`src/rtl/load_store_unit.sv`:
```
// Load/store unit: single outstanding request between execute and the memory port.
// Checks alignment, drives the memory strobes and returns one response per request.
//
// state  | meaning
// -------+-----------------------------------------------------------
// IDLE   | ready for a request; memory outputs hold last values
// ACCESS | address presented; store strobe asserted for this cycle
// WAIT   | load in flight; counting down the memory read latency
// RESP   | one-cycle response pulse, then back to IDLE
module load_store_unit #(
    parameter int XLEN         = 32,
    parameter int READ_LATENCY = 1
) (
    input  logic            clock,
    input  logic            reset,
    input  logic            req_valid,
    output logic            req_ready,
    input  logic            req_store,
    input  logic [1:0]      req_width,
    input  logic            req_unsigned,
    input  logic [XLEN-1:0] req_addr,
    input  logic [XLEN-1:0] req_wdata,
    output logic            resp_valid,
    output logic            resp_fault,
    output logic [XLEN-1:0] resp_rdata,
    output logic [XLEN-1:0] mem_addr,
    output logic [1:0]      mem_wwidth,
    output logic            mem_wenable,
    output logic [XLEN-1:0] mem_wdata,
    input  logic [XLEN-1:0] mem_rdata
);

    localparam logic [1:0] WRITE_BYTE     = 2'b00;
    localparam logic [1:0] WRITE_HALFWORD = 2'b01;
    localparam logic [1:0] WRITE_WORD     = 2'b10;

    localparam int CW = $clog2(READ_LATENCY + 1);

    typedef enum logic [1:0] {
        IDLE   = 2'b00,
        ACCESS = 2'b01,
        WAIT   = 2'b10,
        RESP   = 2'b11
    } state_t;

    state_t            state_q;
    state_t            state_d;
    logic              store_q;
    logic [1:0]        width_q;
    logic              unsigned_q;
    logic              fault_q;
    logic [CW-1:0]     cnt_q;
    logic [XLEN-1:0]   resp_rdata_q;
    logic [XLEN-1:0]   mem_addr_q;
    logic [XLEN-1:0]   mem_wdata_q;
    logic [1:0]        mem_wwidth_q;
    logic              req_fault;
    logic              accept;
    logic              sample;
    logic [XLEN-1:0]   load_ext;
    logic [1:0]        req_wwidth;

    assign req_fault = (req_width == 2'b11)
                     | ((req_width == 2'b01) && req_addr[0])
                     | ((req_width == 2'b10) && (req_addr[1:0] != 2'b00));

    assign accept = req_valid && (state_q == IDLE);
    assign sample = (state_q == WAIT) && (cnt_q == CW'(1));

    always_comb begin
        case (req_width)
            2'b00:   req_wwidth = WRITE_BYTE;
            2'b01:   req_wwidth = WRITE_HALFWORD;
            default: req_wwidth = WRITE_WORD;
        endcase
    end

    always_comb begin
        case (width_q)
            2'b00:   load_ext = {{(XLEN-8){~unsigned_q & mem_rdata[7]}}, mem_rdata[7:0]};
            2'b01:   load_ext = {{(XLEN-16){~unsigned_q & mem_rdata[15]}}, mem_rdata[15:0]};
            default: load_ext = mem_rdata;
        endcase
    end

    always_ff @(posedge clock) begin
        if (!reset) begin
            state_q <= IDLE;
        end else begin
            state_q <= state_d;
        end
    end

    always_comb begin
        state_d     = state_q;
        req_ready   = 1'b0;
        resp_valid  = 1'b0;
        resp_fault  = 1'b0;
        mem_wenable = 1'b0;
        case (state_q)
            IDLE: begin
                req_ready = 1'b1;
                if (req_valid) begin
                    state_d = req_fault ? RESP : ACCESS;
                end
            end
            ACCESS: begin
                // Strobe gated by reset so an abort in this cycle never writes.
                mem_wenable = store_q & reset;
                state_d     = store_q ? RESP : WAIT;
            end
            WAIT: begin
                if (sample) begin
                    state_d = RESP;
                end
            end
            RESP: begin
                resp_valid = 1'b1;
                resp_fault = fault_q;
                state_d    = IDLE;
            end
            default: state_d = IDLE;
        endcase
    end

    always_ff @(posedge clock) begin
        if (!reset) begin
            store_q      <= 1'b0;
            width_q      <= 2'b00;
            unsigned_q   <= 1'b0;
            fault_q      <= 1'b0;
            cnt_q        <= '0;
            resp_rdata_q <= '0;
            mem_addr_q   <= '0;
            mem_wdata_q  <= '0;
            mem_wwidth_q <= WRITE_WORD;
        end else begin
            if (accept) begin
                store_q      <= req_store;
                width_q      <= req_width;
                unsigned_q   <= req_unsigned;
                fault_q      <= req_fault;
                resp_rdata_q <= '0;
                if (!req_fault) begin
                    mem_addr_q <= req_addr;
                    if (req_store) begin
                        mem_wdata_q  <= req_wdata;
                        mem_wwidth_q <= req_wwidth;
                    end
                end
            end
            if ((state_q == ACCESS) && !store_q) begin
                cnt_q <= CW'(READ_LATENCY);
            end
            if (state_q == WAIT) begin
                if (sample) begin
                    resp_rdata_q <= load_ext;
                end else begin
                    cnt_q <= cnt_q - CW'(1);
                end
            end
        end
    end

    assign resp_rdata = resp_rdata_q;
    assign mem_addr   = mem_addr_q;
    assign mem_wdata  = mem_wdata_q;
    assign mem_wwidth = mem_wwidth_q;

endmodule

```
`config.mk`:
```
export PLATFORM = asap7
export DESIGN_NAME = load_store_unit
export DESIGN_NICKNAME = d
export VERILOG_FILES = /design/src/rtl/load_store_unit.sv
export SDC_FILE = /design/constraint.sdc
export NUM_CORES = 1
export LEC_CHECK = 0
export BUFFER_PORTS_ARGS = -buffer_cell BUFx2_ASAP7_75t_R
export CORE_MARGIN = 1.2
export CORE_UTILIZATION = 46
export CORNER = BC
export DETAILED_ROUTE_END_ITERATION = 8
export PLACE_DENSITY_LB_ADDON = 0.1
export SYNTH_ARGS = -nofsm -noshare
export SYNTH_HDL_FRONTEND = slang
export SYNTH_SLANG_ARGS = --single-unit
```
`constraint.sdc`:
```
# times in ps, capacitances in fF
create_clock -name clock -period 150 [get_ports clock]
set_input_delay 0 -clock clock [delete_from_list [all_inputs] [get_ports clock]]
set_output_delay 0 -clock clock [all_outputs]
set_load 0.5 [all_outputs]
```
`asap7_excerpts/config.mk`:
```
# From asap7/config.mk (excerpt)
# A value set with ?= is a default, which the design's own settings replace.
export DONT_USE_CELLS          = *x1p*_ASAP7* *xp*_ASAP7*
export DONT_USE_CELLS          += SDF* ICG*
export IO_PLACER_H             ?= M4
export IO_PLACER_V             ?= M5
export MIN_ROUTING_LAYER       ?= M2
export MIN_CLK_ROUTING_LAYER   ?= M4
export MAX_ROUTING_LAYER       ?= M7
```
`asap7_excerpts/tech.lef`:
```
# From asap7/lef/asap7_tech_1x_201209.lef (excerpt)
LAYER M1
  TYPE ROUTING ;
  DIRECTION VERTICAL ;
  PITCH 0.036 ;
  WIDTH 0.018 ;
END M1
LAYER M2
  TYPE ROUTING ;
  DIRECTION HORIZONTAL ;
  WIDTH 0.018 ;
  PITCH 0.045 0.036 ;
END M2
LAYER M3
  TYPE ROUTING ;
  DIRECTION VERTICAL ;
  PITCH 0.036 ;
  WIDTH 0.018 ;
END M3
LAYER M4
  TYPE ROUTING ;
  DIRECTION HORIZONTAL ;
  PITCH 0.048 ;
  WIDTH 0.024 ;
END M4
LAYER M5
  TYPE ROUTING ;
  DIRECTION VERTICAL ;
  PITCH 0.048 ;
  WIDTH 0.024 ;
END M5
LAYER M6
  TYPE ROUTING ;
  DIRECTION HORIZONTAL ;
  PITCH 0.064 ;
  WIDTH 0.032 ;
END M6
LAYER M7
  TYPE ROUTING ;
  DIRECTION VERTICAL ;
  PITCH 0.064 ;
  WIDTH 0.032 ;
  TYPE ROUTING ;
  DIRECTION VERTICAL ;
END M7
# From asap7/lef/asap7sc7p5t_28_R_1x_220121a.lef (excerpt)
SITE asap7sc7p5t
  CLASS CORE ;
  SIZE 0.054 BY 0.270 ;
END asap7sc7p5t
```
`asap7_excerpts/setRC.tcl`:
```
# From asap7/setRC.tcl (excerpt)
# Resistance in kohm and capacitance in fF, per um of wire. Final timing uses extracted values instead.
set_layer_rc -layer M2 -resistance 4.62311E-02 -capacitance 1.84542E-01
set_layer_rc -layer M3 -resistance 3.63251E-02 -capacitance 1.53955E-01
set_layer_rc -layer M4 -resistance 2.03083E-02 -capacitance 1.89434E-01
set_layer_rc -layer M5 -resistance 1.93005E-02 -capacitance 1.71593E-01
set_layer_rc -layer M6 -resistance 1.18619E-02 -capacitance 1.76146E-01
set_layer_rc -layer M7 -resistance 1.25311E-02 -capacitance 1.47030E-01
set_wire_rc -signal -resistance 3.23151E-02 -capacitance 1.73323E-01
set_wire_rc -clock -resistance 5.13971E-02 -capacitance 1.44549E-01
```
`asap7_excerpts/cells.lib`:
```
/* Parts of the Liberty data used for synthesis and timing (excerpt, values as in the source).
   Cells: for some kinds of gate, the type with the most total area after synthesis of the first
   run. Some cells of the worst setup path after layout of the first run are included. Delay tables
   are given for some arcs of that path. Of an arc's conditions, only those that set its delay on
   the path are kept. Further tables are examples, with their first few index points only. Units and
   nominal conditions, the same in each file, are given once. Other cells, attributes and tables are
   omitted. */
/* asap7/lib/NLDM/asap7sc7p5t_INVBUF_RVT_FF_nldm_220122.lib.gz */
library (asap7sc7p5t_INVBUF_RVT_FF_nldm_211120) {
  delay_model : table_lookup;
  capacitive_load_unit (1,ff);
  leakage_power_unit : "1pW";
  time_unit : "1ps";
  voltage_unit : "1V";
  input_threshold_pct_fall : 50;
  input_threshold_pct_rise : 50;
  nom_temperature : 0;
  nom_voltage : 0.77;
  output_threshold_pct_fall : 50;
  output_threshold_pct_rise : 50;
  slew_lower_threshold_pct_fall : 10;
  slew_lower_threshold_pct_rise : 10;
  slew_upper_threshold_pct_fall : 90;
  slew_upper_threshold_pct_rise : 90;
  operating_conditions (PVT_0P77V_0C) {
    process : 1;
    temperature : 0;
    voltage : 0.77;
  }
  lu_table_template (delay_template_7x7_x1) {
    variable_1 : input_net_transition;
    variable_2 : total_output_net_capacitance;
  }
  cell (BUFx10_ASAP7_75t_R) {
    area : 0.20412;
    pin (Y) {
      direction : output;
      function : "A";
      timing () {
        related_pin : "A";
        timing_sense : positive_unate;
        timing_type : combinational;
        cell_fall (delay_template_7x7_x1) {
          index_1 ("5, 10, 20, 40, 80, 160, 320");
          index_2 ("5.76, 11.52, 23.04, 46.08, 92.16, 184.32, 368.64");
          values ( \
            "15.8289, 17.9918, 21.5712, 27.7819, 39.3631, 62.0046, 107.095", \
            "17.4576, 19.6198, 23.202, 29.4263, 41.002, 63.6441, 108.74", \
            "20.8897, 23.0289, 26.5795, 32.8028, 44.3868, 66.9552, 112.048", \
            "26.5554, 28.781, 32.426, 38.7152, 50.2992, 72.9324, 118.001", \
            "34.4097, 36.8139, 40.6709, 47.1225, 58.8231, 81.4444, 126.449", \
            "45.3563, 47.9265, 52.1035, 58.8488, 70.7194, 93.3192, 138.369", \
            "60.7827, 63.7239, 68.4157, 75.7286, 87.9632, 110.57, 155.526" \
          );
        }
      }
    }
    pin (A) {
      direction : input;
      capacitance : 1.3354;
    }
  }
  cell (INVx1_ASAP7_75t_R) {
    area : 0.04374;
    leakage_power () {
      value : 32.6162;
    }
    pin (Y) {
      direction : output;
      function : "!A";
    }
    pin (A) {
      direction : input;
      capacitance : 0.683716;
    }
  }
}
/* asap7/lib/NLDM/asap7sc7p5t_OA_RVT_FF_nldm_211120.lib.gz */
library (asap7sc7p5t_OA_RVT_FF_nldm_211120) {
  lu_table_template (delay_template_7x7_x1) {
    variable_1 : input_net_transition;
    variable_2 : total_output_net_capacitance;
  }
  cell (OA211x2_ASAP7_75t_R) {
    area : 0.11664;
    leakage_power () {
      value : 109.87;
    }
    pin (Y) {
      direction : output;
      function : "(A1 * B * C) + (A2 * B * C)";
    }
    pin (A1) {
      direction : input;
      capacitance : 0.541166;
    }
    pin (A2) {
      direction : input;
      capacitance : 0.570419;
    }
    pin (B) {
      direction : input;
      capacitance : 0.437017;
    }
    pin (C) {
      direction : input;
      capacitance : 0.447261;
    }
  }
  cell (OAI21x1_ASAP7_75t_R) {
    area : 0.11664;
    pin (Y) {
      direction : output;
      function : "(!A1 * !A2) + (!B)";
      timing () {
        related_pin : "B";
        timing_sense : negative_unate;
        timing_type : combinational;
        when : "(!A1 * A2)";
        cell_fall (delay_template_7x7_x1) {
          index_1 ("5, 10, 20, 40, 80, 160, 320");
          index_2 ("0.72, 1.44, 2.88, 5.76, 11.52, 23.04, 46.08");
          values ( \
            "6.41503, 7.94793, 10.8912, 16.7177, 28.2227, 51.147, 97.0031", \
            "7.78411, 9.36725, 12.2977, 18.1639, 29.6751, 52.5956, 98.4508", \
            "9.66994, 11.7389, 15.2334, 21.1872, 32.652, 55.5896, 101.466", \
            "12.1052, 14.8063, 19.3571, 26.8192, 38.8282, 61.7045, 107.501", \
            "15.1958, 18.5703, 24.6103, 34.2527, 49.8587, 74.4561, 119.809", \
            "19.0765, 23.6156, 31.3625, 44.044, 64.2325, 95.8091, 145.462", \
            "23.9002, 29.6323, 39.6863, 56.1053, 82.5741, 124.173, 187.561" \
          );
        }
      }
    }
    pin (A1) {
      direction : input;
      capacitance : 1.23921;
    }
    pin (A2) {
      direction : input;
      capacitance : 1.07892;
    }
    pin (B) {
      direction : input;
      capacitance : 1.37889;
    }
  }
}
/* asap7/lib/NLDM/asap7sc7p5t_SIMPLE_RVT_FF_nldm_211120.lib.gz */
library (asap7sc7p5t_SIMPLE_RVT_FF_nldm_250407) {
  cell (NAND2x1_ASAP7_75t_R) {
    area : 0.08748;
    cell_leakage_power : 73.0228;
    leakage_power () {
      value : 73.0228;
    }
    pin (Y) {
      direction : output;
      function : "(!A) + (!B)";
    }
    pin (A) {
      direction : input;
      capacitance : 1.07898;
    }
    pin (B) {
      direction : input;
      capacitance : 1.08055;
    }
  }
}
/* asap7/lib/NLDM/asap7sc7p5t_SEQ_RVT_FF_nldm_220123.lib */
library (asap7sc7p5t_SEQ_RVT_FF_nldm_220123) {
  power_lut_template (passive_power_template_7x1) {
    variable_1 : input_transition_time;
  }
  cell (DFFHQNx1_ASAP7_75t_R) {
    area : 0.2916;
    leakage_power () {
      value : 150.698;
    }
    pin (QN) {
      direction : output;
      function : "IQN";
    }
    pin (CLK) {
      direction : input;
      capacitance : 0.52201;
      internal_power () {
        when : "(!D * !QN)";
        fall_power (passive_power_template_7x1) {
          index_1 ("5, 10");
          values ( \
            "0.729938, 0.724046" \
          );
        }
      }
    }
    pin (D) {
      direction : input;
      capacitance : 0.62135;
    }
    ff (IQN,IQNN) {
      clocked_on : "CLK";
      next_state : "!D";
    }
  }
}
```
==> After elaboration in Yosys (flattened, before gate mapping) <==
Cells that the tools add are included.
W data, S select, Z words.
{ "totals": {"regBits": 106, "latch_bits": 0, "mem_bits_rw": 0, "mem_bits_ro": 0, "in_bits": 103, "out_inout_bits": 102, "elab_cells": 57, "n_memories": 0} }
{ "op_classes": {"n_addsub": 1, "n_mul": 0, "div_mod_pow": 0, "n_lt_le_gt_ge": 0, "eq_ne": 9, "n_shift": 0, "mux": 17, "bitwise": 7, "reduce_logical": 13} }
{ "op_table": {"columns": ["op", "n"], "rows": [
  ["$mux W32", 3],
  ["$pmux W32 S2", 1],
  ["$eq A2 B2 Y1 const B", 4],
  ["$mux W1", 8],
  ["$pmux W2 S4", 1],
  ["$eq A2 B1 Y1 const B", 3],
  ["$logic_not A2 Y1", 3],
  ["$mux W2", 3],
  ["$logic_and A1 B1 Y1", 5],
  ["$ne A2 B2 Y1 const B", 2],
  ["$pmux W2 S2", 1],
  ["$reduce_and A2 Y1", 2],
  ["$and A1 B1 Y1", 3],
  ["$reduce_and A3 Y1", 1],
  ["$not A1 Y1", 2],
  ["$or A1 B1 Y1", 2],
  ["$reduce_bool A2 Y1", 1],
  ["$logic_not A1 Y1", 1],
  ["$sub A1 B1 Y1 const B", 1]
]} }

==> Longest topological paths before layout <==
Gate-level depths: netlist of the first run.
{ "depth": {"ltp_word": 7, "mapped_depth": 7, "ltp_nobuf": 4} }

==> Worst setup path before layout of the first run <==
Ideal clock, no wire load.
{ "synth_timing": {"kind": "flip-flop to flip-flop", "startpoint": "reg state_q[0]", "endpoint": "reg mem_addr_q[20] (netlist: mem_addr[20])", "setup_ps": 15.2, "arrival_time_ps": 159.4, "t_required_ps": 134.8, "setup_slack_ps": -24.6, "stages_incl_launch_ff": 7, "path_buffers": 2, "synth_period_minus_slack_ps": 174.6, "path_cell_list": "DFFHQNx1 > BUFx6f > AND3x4 > OAI21x1 > BUFx3 > NAND2x1 > OA211x2"} }
{ "synth_via": {"elab_chain_len": 3} }
{ "synth_lines": {"columns": ["element", "line_no", "rtl"], "rows": [
  ["start: declaration", "46", "state_t state_q;"],
  ["start signal: assignment", "90", "state_q <= state_d;"],
  ["$logic_not A2 Y1", "67", "assign accept = req_valid && (state_q == IDLE);"],
  ["$logic_and A1 B1 Y1", "67", null],
  ["$reduce_and A2 Y1 (no line)", null, null],
  ["end signal: assignment", "145", "mem_addr_q <= req_addr;"],
  ["end: declaration", "54", "logic [XLEN-1:0] mem_addr_q;"]
]} }
No other way between the ends.
A chain may end at the register's enable or synchronous reset.

==> Worst setup path in the final report of the first run <==
{ "layout_timing": {"startpoint": "reg state_q[1]", "endpoint": "reg mem_addr_q[24] (netlist: mem_addr[24])"} }
Same word-level chain as after synthesis.

==> Use of the excerpt's cells after synthesis of the first run <==
{ "synth_cells_by_type": {"columns": ["cell", "n", "total_area_um2"], "rows": [
  ["DFFHQNx1", 106, 30.910],
  ["OA211x2", 76, 8.865],
  ["INVx1", 109, 4.768],
  ["NAND2x1", 54, 4.724],
  ["OAI21x1", 2, 0.233],
  ["types not in the excerpt (20)", 198, 20.062],
  ["all cells", 545, 69.561]
]} }

==> Slew, load and delay along the final worst setup path of the first run <==
With extracted wires. A load is pins plus wire; the timer also models wire resistance, so a delay can differ from the table's value at that load.
{ "layout_launch": {"kind": "flip-flop to flip-flop", "launch_clock_arrival_ps": 49.2} }
{ "layout_path_arcs": {"columns": ["cell", "arc", "edges", "input_wire_delay_ps", "input_slew_ps", "fanout", "output_load_fF", "arc_delay_ps"], "rows": [
  ["DFFHQNx1", "CLK -> QN", "rise -> rise", 0.0, 22.4, 2, 1.80, 43.0],
  ["BUFx3", "A -> Y", "rise -> rise", 0.1, 19.6, 2, 2.25, 16.6],
  ["BUFx3", "A -> Y", "rise -> rise", 0.2, 8.2, 1, 1.49, 12.6],
  ["AND3x4", "A -> Y", "rise -> rise", 0.2, 6.5, 2, 2.26, 18.6],
  ["OAI21x1", "B -> Y", "rise -> fall", 0.3, 9.3, 3, 3.36, 13.0],
  ["BUFx10", "A -> Y", "fall -> fall", 0.3, 23.1, 36, 33.49, 24.9],
  ["NAND2x1", "B -> Y", "fall -> rise", 12.1, 45.4, 1, 1.27, 16.8],
  ["OA211x2", "B -> Y", "rise -> rise", 0.2, 19.0, 1, 0.71, 21.5]
]} }
{ "layout_path_end": {"arrival_time_ps": 229.5, "t_required_ps": 192.9, "setup_slack_ps": -36.6} }

==> metrics.txt, run 1 <==
clock slew at the register clock pins of the worst setup and hold paths 23 ps; max-cap viol count 0; Seq/Total Area, Yosys around 44%; routed vias/inst 6.14; synth-to-layout area growth 63.4%; post-place setup slack -22.6 ps; TNS Setup -2321 ps; worst setup path category reg2reg; final hold violations 0; Initial Util 48.0%; Util after Layout 78.4%; Die W 14.7 microns; CTS tree built; vias in the first global route 6265; Final HPWL DP 1250 microns; Vias 7014; Final period util 124%; final instance count without filler cells 1143; Final setup viols 103; Initial DRC Count 150; largest net degree at the start of global routing 38; status complete, but fails checks; fmax around 5400 MHz; final instance area 114 sq um; Final Critical Period 187 ps; GRT overflow 0; first-pass GRT wire length 2860 microns; Core ar. 145 sq um; Worst R2R Path Depth 7; Leak Pwr about 76 nW; Slew Limit Fails 0; worst-skew pair later-pin latency 50 ps; min-delay worst type in2reg; Total GRT Usage between 10 and 15%; Die Area about 220 sq um; synthesized area 69.6 sq um; clock sink total 106; post-DR wirelength/cell 1.81 microns; clock skew around 3.2 ps; total wire length 2070 microns; router iterations before antenna repair 4; Pwr Density around 25000 nW/um^2; cells after synthesis 545; placed cell area 87.7 sq um; largest fanout on the critical path 36; overall die height 14.7 microns; Post-DRT Antenna Nets 0; Yosys cell types 25; Final WS setup -36.6 ps; # diodes 0; dpl cells approximately 840; number of synthesis warnings 1; Max clock buf depth 2; failing checks setup timing; Top Ports between 200 and 250; PortBufs 204; Root Driver BUFx4; Slew HR approximately 82%; crit path DAT 230 ps; Syn Nets 648; data required time of the critical path 193 ps; worst vdd ir 9300 uV; crit start category flip-flop; Post-Route Hold Slack just under 1 ps; CP Capture Type flip-flop; WHS Path Cells 6; Seq cells post-synth 106; layout cell share with drive strength beyond 1 approximately 65%; nets@finish 1154; # DRC 0; site row count 44; average instance area after synthesis 0.128 sq um; gpl congestion 0.572; number of CTS-inserted buffers 9; H-tree levels 3; Slew @ Worst Pin 59.1 ps; RSZ-0062 raised after global routing true; total power 2.87 mW
==> cells in the mapped netlist, drive strengths merged <==
library cell	n	area share, %
AO31	1	0.34
OA21	10	1.5
OAI21	2	0.34
AOI21	9	1.5
AND2	13	1.6
OR4	1	0.15
OR2	33	4.2
AND3	5	0.80
NOR3	1	0.23
AOI221	16	4.7
NOR2	18	2.3
AO21	47	5.9
NAND2	54	6.8
AND4	4	0.61
OA211	76	13
OR3	2	0.25
BUF	37	4.5
AOI211	1	0.25
DFFHQN	106	44
INV	109	6.9
==> flip-flops by register name, indices dropped and copies added, names as in the netlist <==
register and cells:
width_q 2, mem_wwidth 2, resp_rdata 32, fault_q 1, unsigned_q 1, mem_addr 32
cnt_q 1, store_q 1, state_q 2, mem_wdata 32
==> logic make-up after synthesis <==
group	count (synthesis)	synth area share, %
compound gates	162	27.2
buf+inv	146	11.4
simple gates	131	17.0
flops	106	44.4
==> routing by layer <==
metal / track usage [%] / up-vias / routed length, microns
M1: - / 2793 / -
M2: 21.2 / 3610 / 711
M3: 20.0 / 487 / 1010
M4: 3.93 / 124 / 222
M5: 4.95 / 0 / 128
M6: 0 / 0 / 0
M7: 0 / - / 0
==> what timing repair did <==
item,CTS,global route
resized for setup,22,20
hold endpoints to repair,106,79
gates cloned,2,4
setup buffers,9,9
endpoints found under the setup margin,106,104
hold buffers,174,96
pin swaps,1,6
==> layout make-up <==
cell class / count / area, sq um
fill: 628 / 31.3
tap: 88 / 2.57
multi-input combinational: 293 / 31.2
timing repair buffer: 532 / 41.4
clock buffer: 13 / 2.67
clock inverter: 2 / 0.175
sequential: 106 / 30.9
inverter: 109 / 4.77
==> report_power, final <==
| group | internal [mW] | leakage [nW] | switching (mW) | total (mW) |
|---|---|---|---|---|
| logic | 0.452 | 56.0 | 0.311 | 0.763 |
| registers | 1.17 | 17.3 | 0.0471 | 1.22 |
| clock network | 0.507 | 2.64 | 0.381 | 0.888 |
==> cells in the final DEF (no fill, tap or decap), types with 4 or more instances in the layout <==
| master | n |
|---|---|
| BUFx2 | 471 |
| INVx1 | 109 |
| DFFHQNx1 | 106 |
| OA211x2 | 76 |
| NAND2x1 | 52 |
| AO21x1 | 47 |
| BUFx3 | 35 |
| OR2x2 | 33 |
| BUFx6f | 23 |
| AOI221x1 | 16 |
| NOR2x1 | 16 |
| AND2x2 | 11 |
| OA21x2 | 10 |
| AOI21x1 | 9 |
| BUFx4 | 9 |
| BUFx24 | 4 |
==> critical path: stages (launching register included) <==
cell and delay [ps]:
DFFHQNx1 43, BUFx3 17, BUFx3 13, AND3x4 19, OAI21x1 13, BUFx10 25, NAND2x1 17, OA211x2 21
==> path summary, 6_finish.rpt <==
kind / from / to / slack (ps)
worst max-delay path: state_q[1]$_SDFFE_PN0P_ / mem_addr[24]$_SDFFE_PN0P_ / -37
worst min-delay path: mem_rdata[31] / resp_rdata[31]$_SDFF_PN0_ / 1
worst max register to register: state_q[1]$_SDFFE_PN0P_ / mem_addr[24]$_SDFFE_PN0P_ / -37
worst min register to register: mem_wwidth[1]$_SDFFE_PN1P_ / mem_wwidth[1]$_SDFFE_PN1P_ / 49
Power figures use the tool's default switching activity.
==> run 2: changes to the inputs <==
--- a/config.mk
+++ b/config.mk
@@ -10,6 +10,7 @@
 export CORE_UTILIZATION = 46
 export CORNER = BC
 export DETAILED_ROUTE_END_ITERATION = 8
+export HOLD_SLACK_MARGIN = 8.0
 export PLACE_DENSITY_LB_ADDON = 0.1
 export SYNTH_ARGS = -nofsm -noshare
 export SYNTH_HDL_FRONTEND = slang
==> constraint.sdc (replaced) <==
# times in ps, capacitances in fF
create_clock -name clock -period 150 [get_ports clock]
set_input_delay 0 -clock clock [delete_from_list [all_inputs] [get_ports clock]]
set_output_delay 0 -clock clock [all_outputs]
set_load 2 [all_outputs]
==> run 2 against run 1 <==
Net effect:
- the flow still finishes with violations (setup timing)
- register-to-register slack gained 9 ps
- global-route usage rose by 0.43 points
- power shrank 5.7%
- via count increased by 8.3%
- sequential power is essentially flat
- wire length is 11% higher
- sequential cell count unchanged
==> metrics.txt, run 2 (synthesis gave the netlist of run 1 again) <==
final hold violations 0 (unchanged); # diodes 0 (unchanged); Reg2Reg Setup Slack -28 ps (+9 ps); number of CTS-inserted buffers 9 (unchanged); status complete, but fails checks; Slew Limit Fails 0 (unchanged); GRT overflow 0 (unchanged); dpl cells 837 (+0.24%); commonest non-fill, non-tap cell in the layout BUFx2; combinational power share 30.3% (+3.7 points); Max clock buf depth 2 (unchanged); total power 2.70 mW (-5.7%); worst min-delay path startpoint req_wdata[7]; routed vias/inst 6.28 (+2.3%); fmax 5620 MHz (+4.8%); Crit Reg-Reg Startpoint state_q[1]$_SDFFE_PN0P_; Core ar. 145 sq um (unchanged); failing checks setup timing; Die W 14.7 microns (unchanged); Worst R2R Path Depth 7 (unchanged); vias in the first global route 6349 (+1.3%); Final HPWL DP 1250 microns (+0.47%); Slowest-stage cell, CP DFFHQNx1; Switch Pwr 0.767 mW (+3.8%); router iterations before antenna repair 4 (unchanged); Vias 7594 (+8.3%); # DRC 0 (unchanged); CP Capture Type flip-flop; worst setup path category reg2reg; clock skew 3.20 ps (-0.0118 ps); site row count 44 (unchanged); final instance count without filler cells 1210 (+5.9%); H-tree levels 3 (unchanged); CP Buf/Inv Count 3 (unchanged); Clock Power Share 24.7% (-6.3 points); clock slew at the register clock pins of the worst setup and hold paths 22 ps (about the same); Slew @ Worst Pin 78.6 ps (+19.5 ps); Initial Util 48.0% (unchanged); worst vdd ir 10500 uV (+13%); RSZ-0062 raised after global routing true; Total GRT Usage 10.7% (+0.43 points); Root Driver BUFx4; WHS Endpoint mem_wdata[7]$_SDFFE_PN0P_; CP top delay family buffers and inverters; cell-by-cell trace of the critical path BUFx3, BUFx3, AND3x4, OAI21x1, BUFx10, NAND2x1, OA211x2; Top Ports 205 (unchanged); sequential power share 45.0% (+2.6 points); crit start category flip-flop; Pwr Density 23000 nW/um^2 (-8.6%); Final Critical Period 178 ps (-8.62 ps); post-DR wirelength/cell 1.91 microns (+5.3%); total wire length 2310 microns (+11%); overall die height 14.7 microns (unchanged); crit-path max cell delay 44 ps (about the same); commonest cells after routing, fill and taps aside BUFx2 (549), INVx1 (108), DFFHQNx1 (106); gpl congestion 0.586 (+2.5%); crit path DAT 220 ps (-10 ps); Final setup viols 102 (-0.97%); largest net degree at the start of global routing 48 (+26%); data required time of the critical path 192 ps (about the same); CTS tree built; Post-DRT Antenna Nets 0 (unchanged); sw frac 28.4% (+2.6 points); first-pass GRT wire length 2980 microns (+4.2%); TNS Setup -2126 ps (+195 ps); Crit path top cell by count BUFx3; Die Area 216 sq um (unchanged); max-cap viol count 0 (unchanged); largest fanout on the critical path 17 (-53%); Initial DRC Count 150 (unchanged); reg-to-reg endpoint mem_addr[7]$_SDFFE_PN0P_; Leak Pwr 77.1 nW (+1.5%); worst-skew pair later-pin latency 49 ps (about the same); PortBufs 204 (unchanged); layout cell share with drive strength beyond 1 67.2% (+2.1 points); WHS Path Cells 5 (-1); Final period util 119% (-5.7 points); synth-to-layout area growth 68.6%; nets@finish 1221 (+5.8%); Slew HR 75.4% (-6.1 points); clock sink total 106 (unchanged); Final WS setup -28.0 ps (+8.62 ps); min-delay worst type in2reg; Pint 1.94 mW (-9.1%)
## run 2: through the flow
| step | cell area (sq um) | utilization (%) | worst slack, ps | hold WS (ps) |
|---|---|---|---|---|
| after floorplan | 69.8 | - | -23.1 | 6.13 |
| after global placement | 87.9 | 60.6 | -20.0 | 18.9 |
| after detailed placement | 87.9 | 60.6 | -23.1 | 19.3 |
| after CTS | 104 | 72.1 | -24.8 | -22.5 |
| after global routing | 117 | 80.9 | -33.1 | 8.13 |
| final | 117 | 80.9 | -28.0 | 9.86 |
## run 2: power by group through the flow
stage	clock network, mW	registers (mW)	logic (mW)
floorplan	0	1.25	0.372
global placement	0	1.26	0.561
detailed placement	0	1.26	0.566
CTS	0.667	1.21	0.697
global route	0.696	1.22	0.848
finish	0.668	1.22	0.817
## run 2: worst max-delay path by stage
stage / to / startpoint / slack [ps] / depth (start not counted)
final: mem_addr[7]$_SDFFE_PN0P_ / state_q[1]$_SDFFE_PN0P_ / -28 / 7
after global routing: mem_addr[25]$_SDFFE_PN0P_ / state_q[1]$_SDFFE_PN0P_ / -33 / 7
after global placement: mem_addr[28]$_SDFFE_PN0P_ / state_q[0]$_SDFFE_PN0P_ / -20 / 6
after detailed placement: mem_addr[29]$_SDFFE_PN0P_ / state_q[0]$_SDFFE_PN0P_ / -23 / 6
after CTS: mem_wenable / state_q[0]$_SDFFE_PN0P_ / -25 / 5
after floorplan: mem_addr[20]$_SDFFE_PN0P_ / state_q[0]$_SDFFE_PN0P_ / -23 / 6
## run 2: final cells by class
cell class,instances,area (sq um)
fillers,575,27.7
inverters,109,4.78
multi-input cells,293,31.0
repair buffers,599,46.0
well taps,88,2.57
clock buffers,12,1.71
clock inverters,3,0.219
flip-flops and latches,106,30.9
## run 2: worst reg2reg max path: stages, from the launching register on
cell,delay [ps]
DFFHQNx1,44
BUFx3,16
BUFx3,12
AND3x4,19
OAI21x1,16
BUFx10,26
NAND2x1,16
OA211x2,21
## run 2: repair_timing
| action | in CTS | in global routing |
|---|---|---|
| endpoints found under the setup margin | 104 | 105 |
| pin swaps | 16 | 10 |
| hold buffers | 176 | 170 |
| cloned | 8 | 1 |
| hold endpoints to repair | 106 | 98 |
| gates resized for setup | 32 | 8 |
| setup buffers | 4 | 0 |
## run 2: routing by layer
| layer | routed length (microns) | global-route usage, % | part of all wire, % |
|---|---|---|---|
| M7 | 0 | 0 | 0 |
| M6 | 0 | 0 | 0 |
| M5 | 149 | 4.85 | 6.4 |
| M4 | 246 | 3.76 | 11 |
| M3 | 1180 | 20.9 | 51 |
| M2 | 737 | 22.6 | 32 |
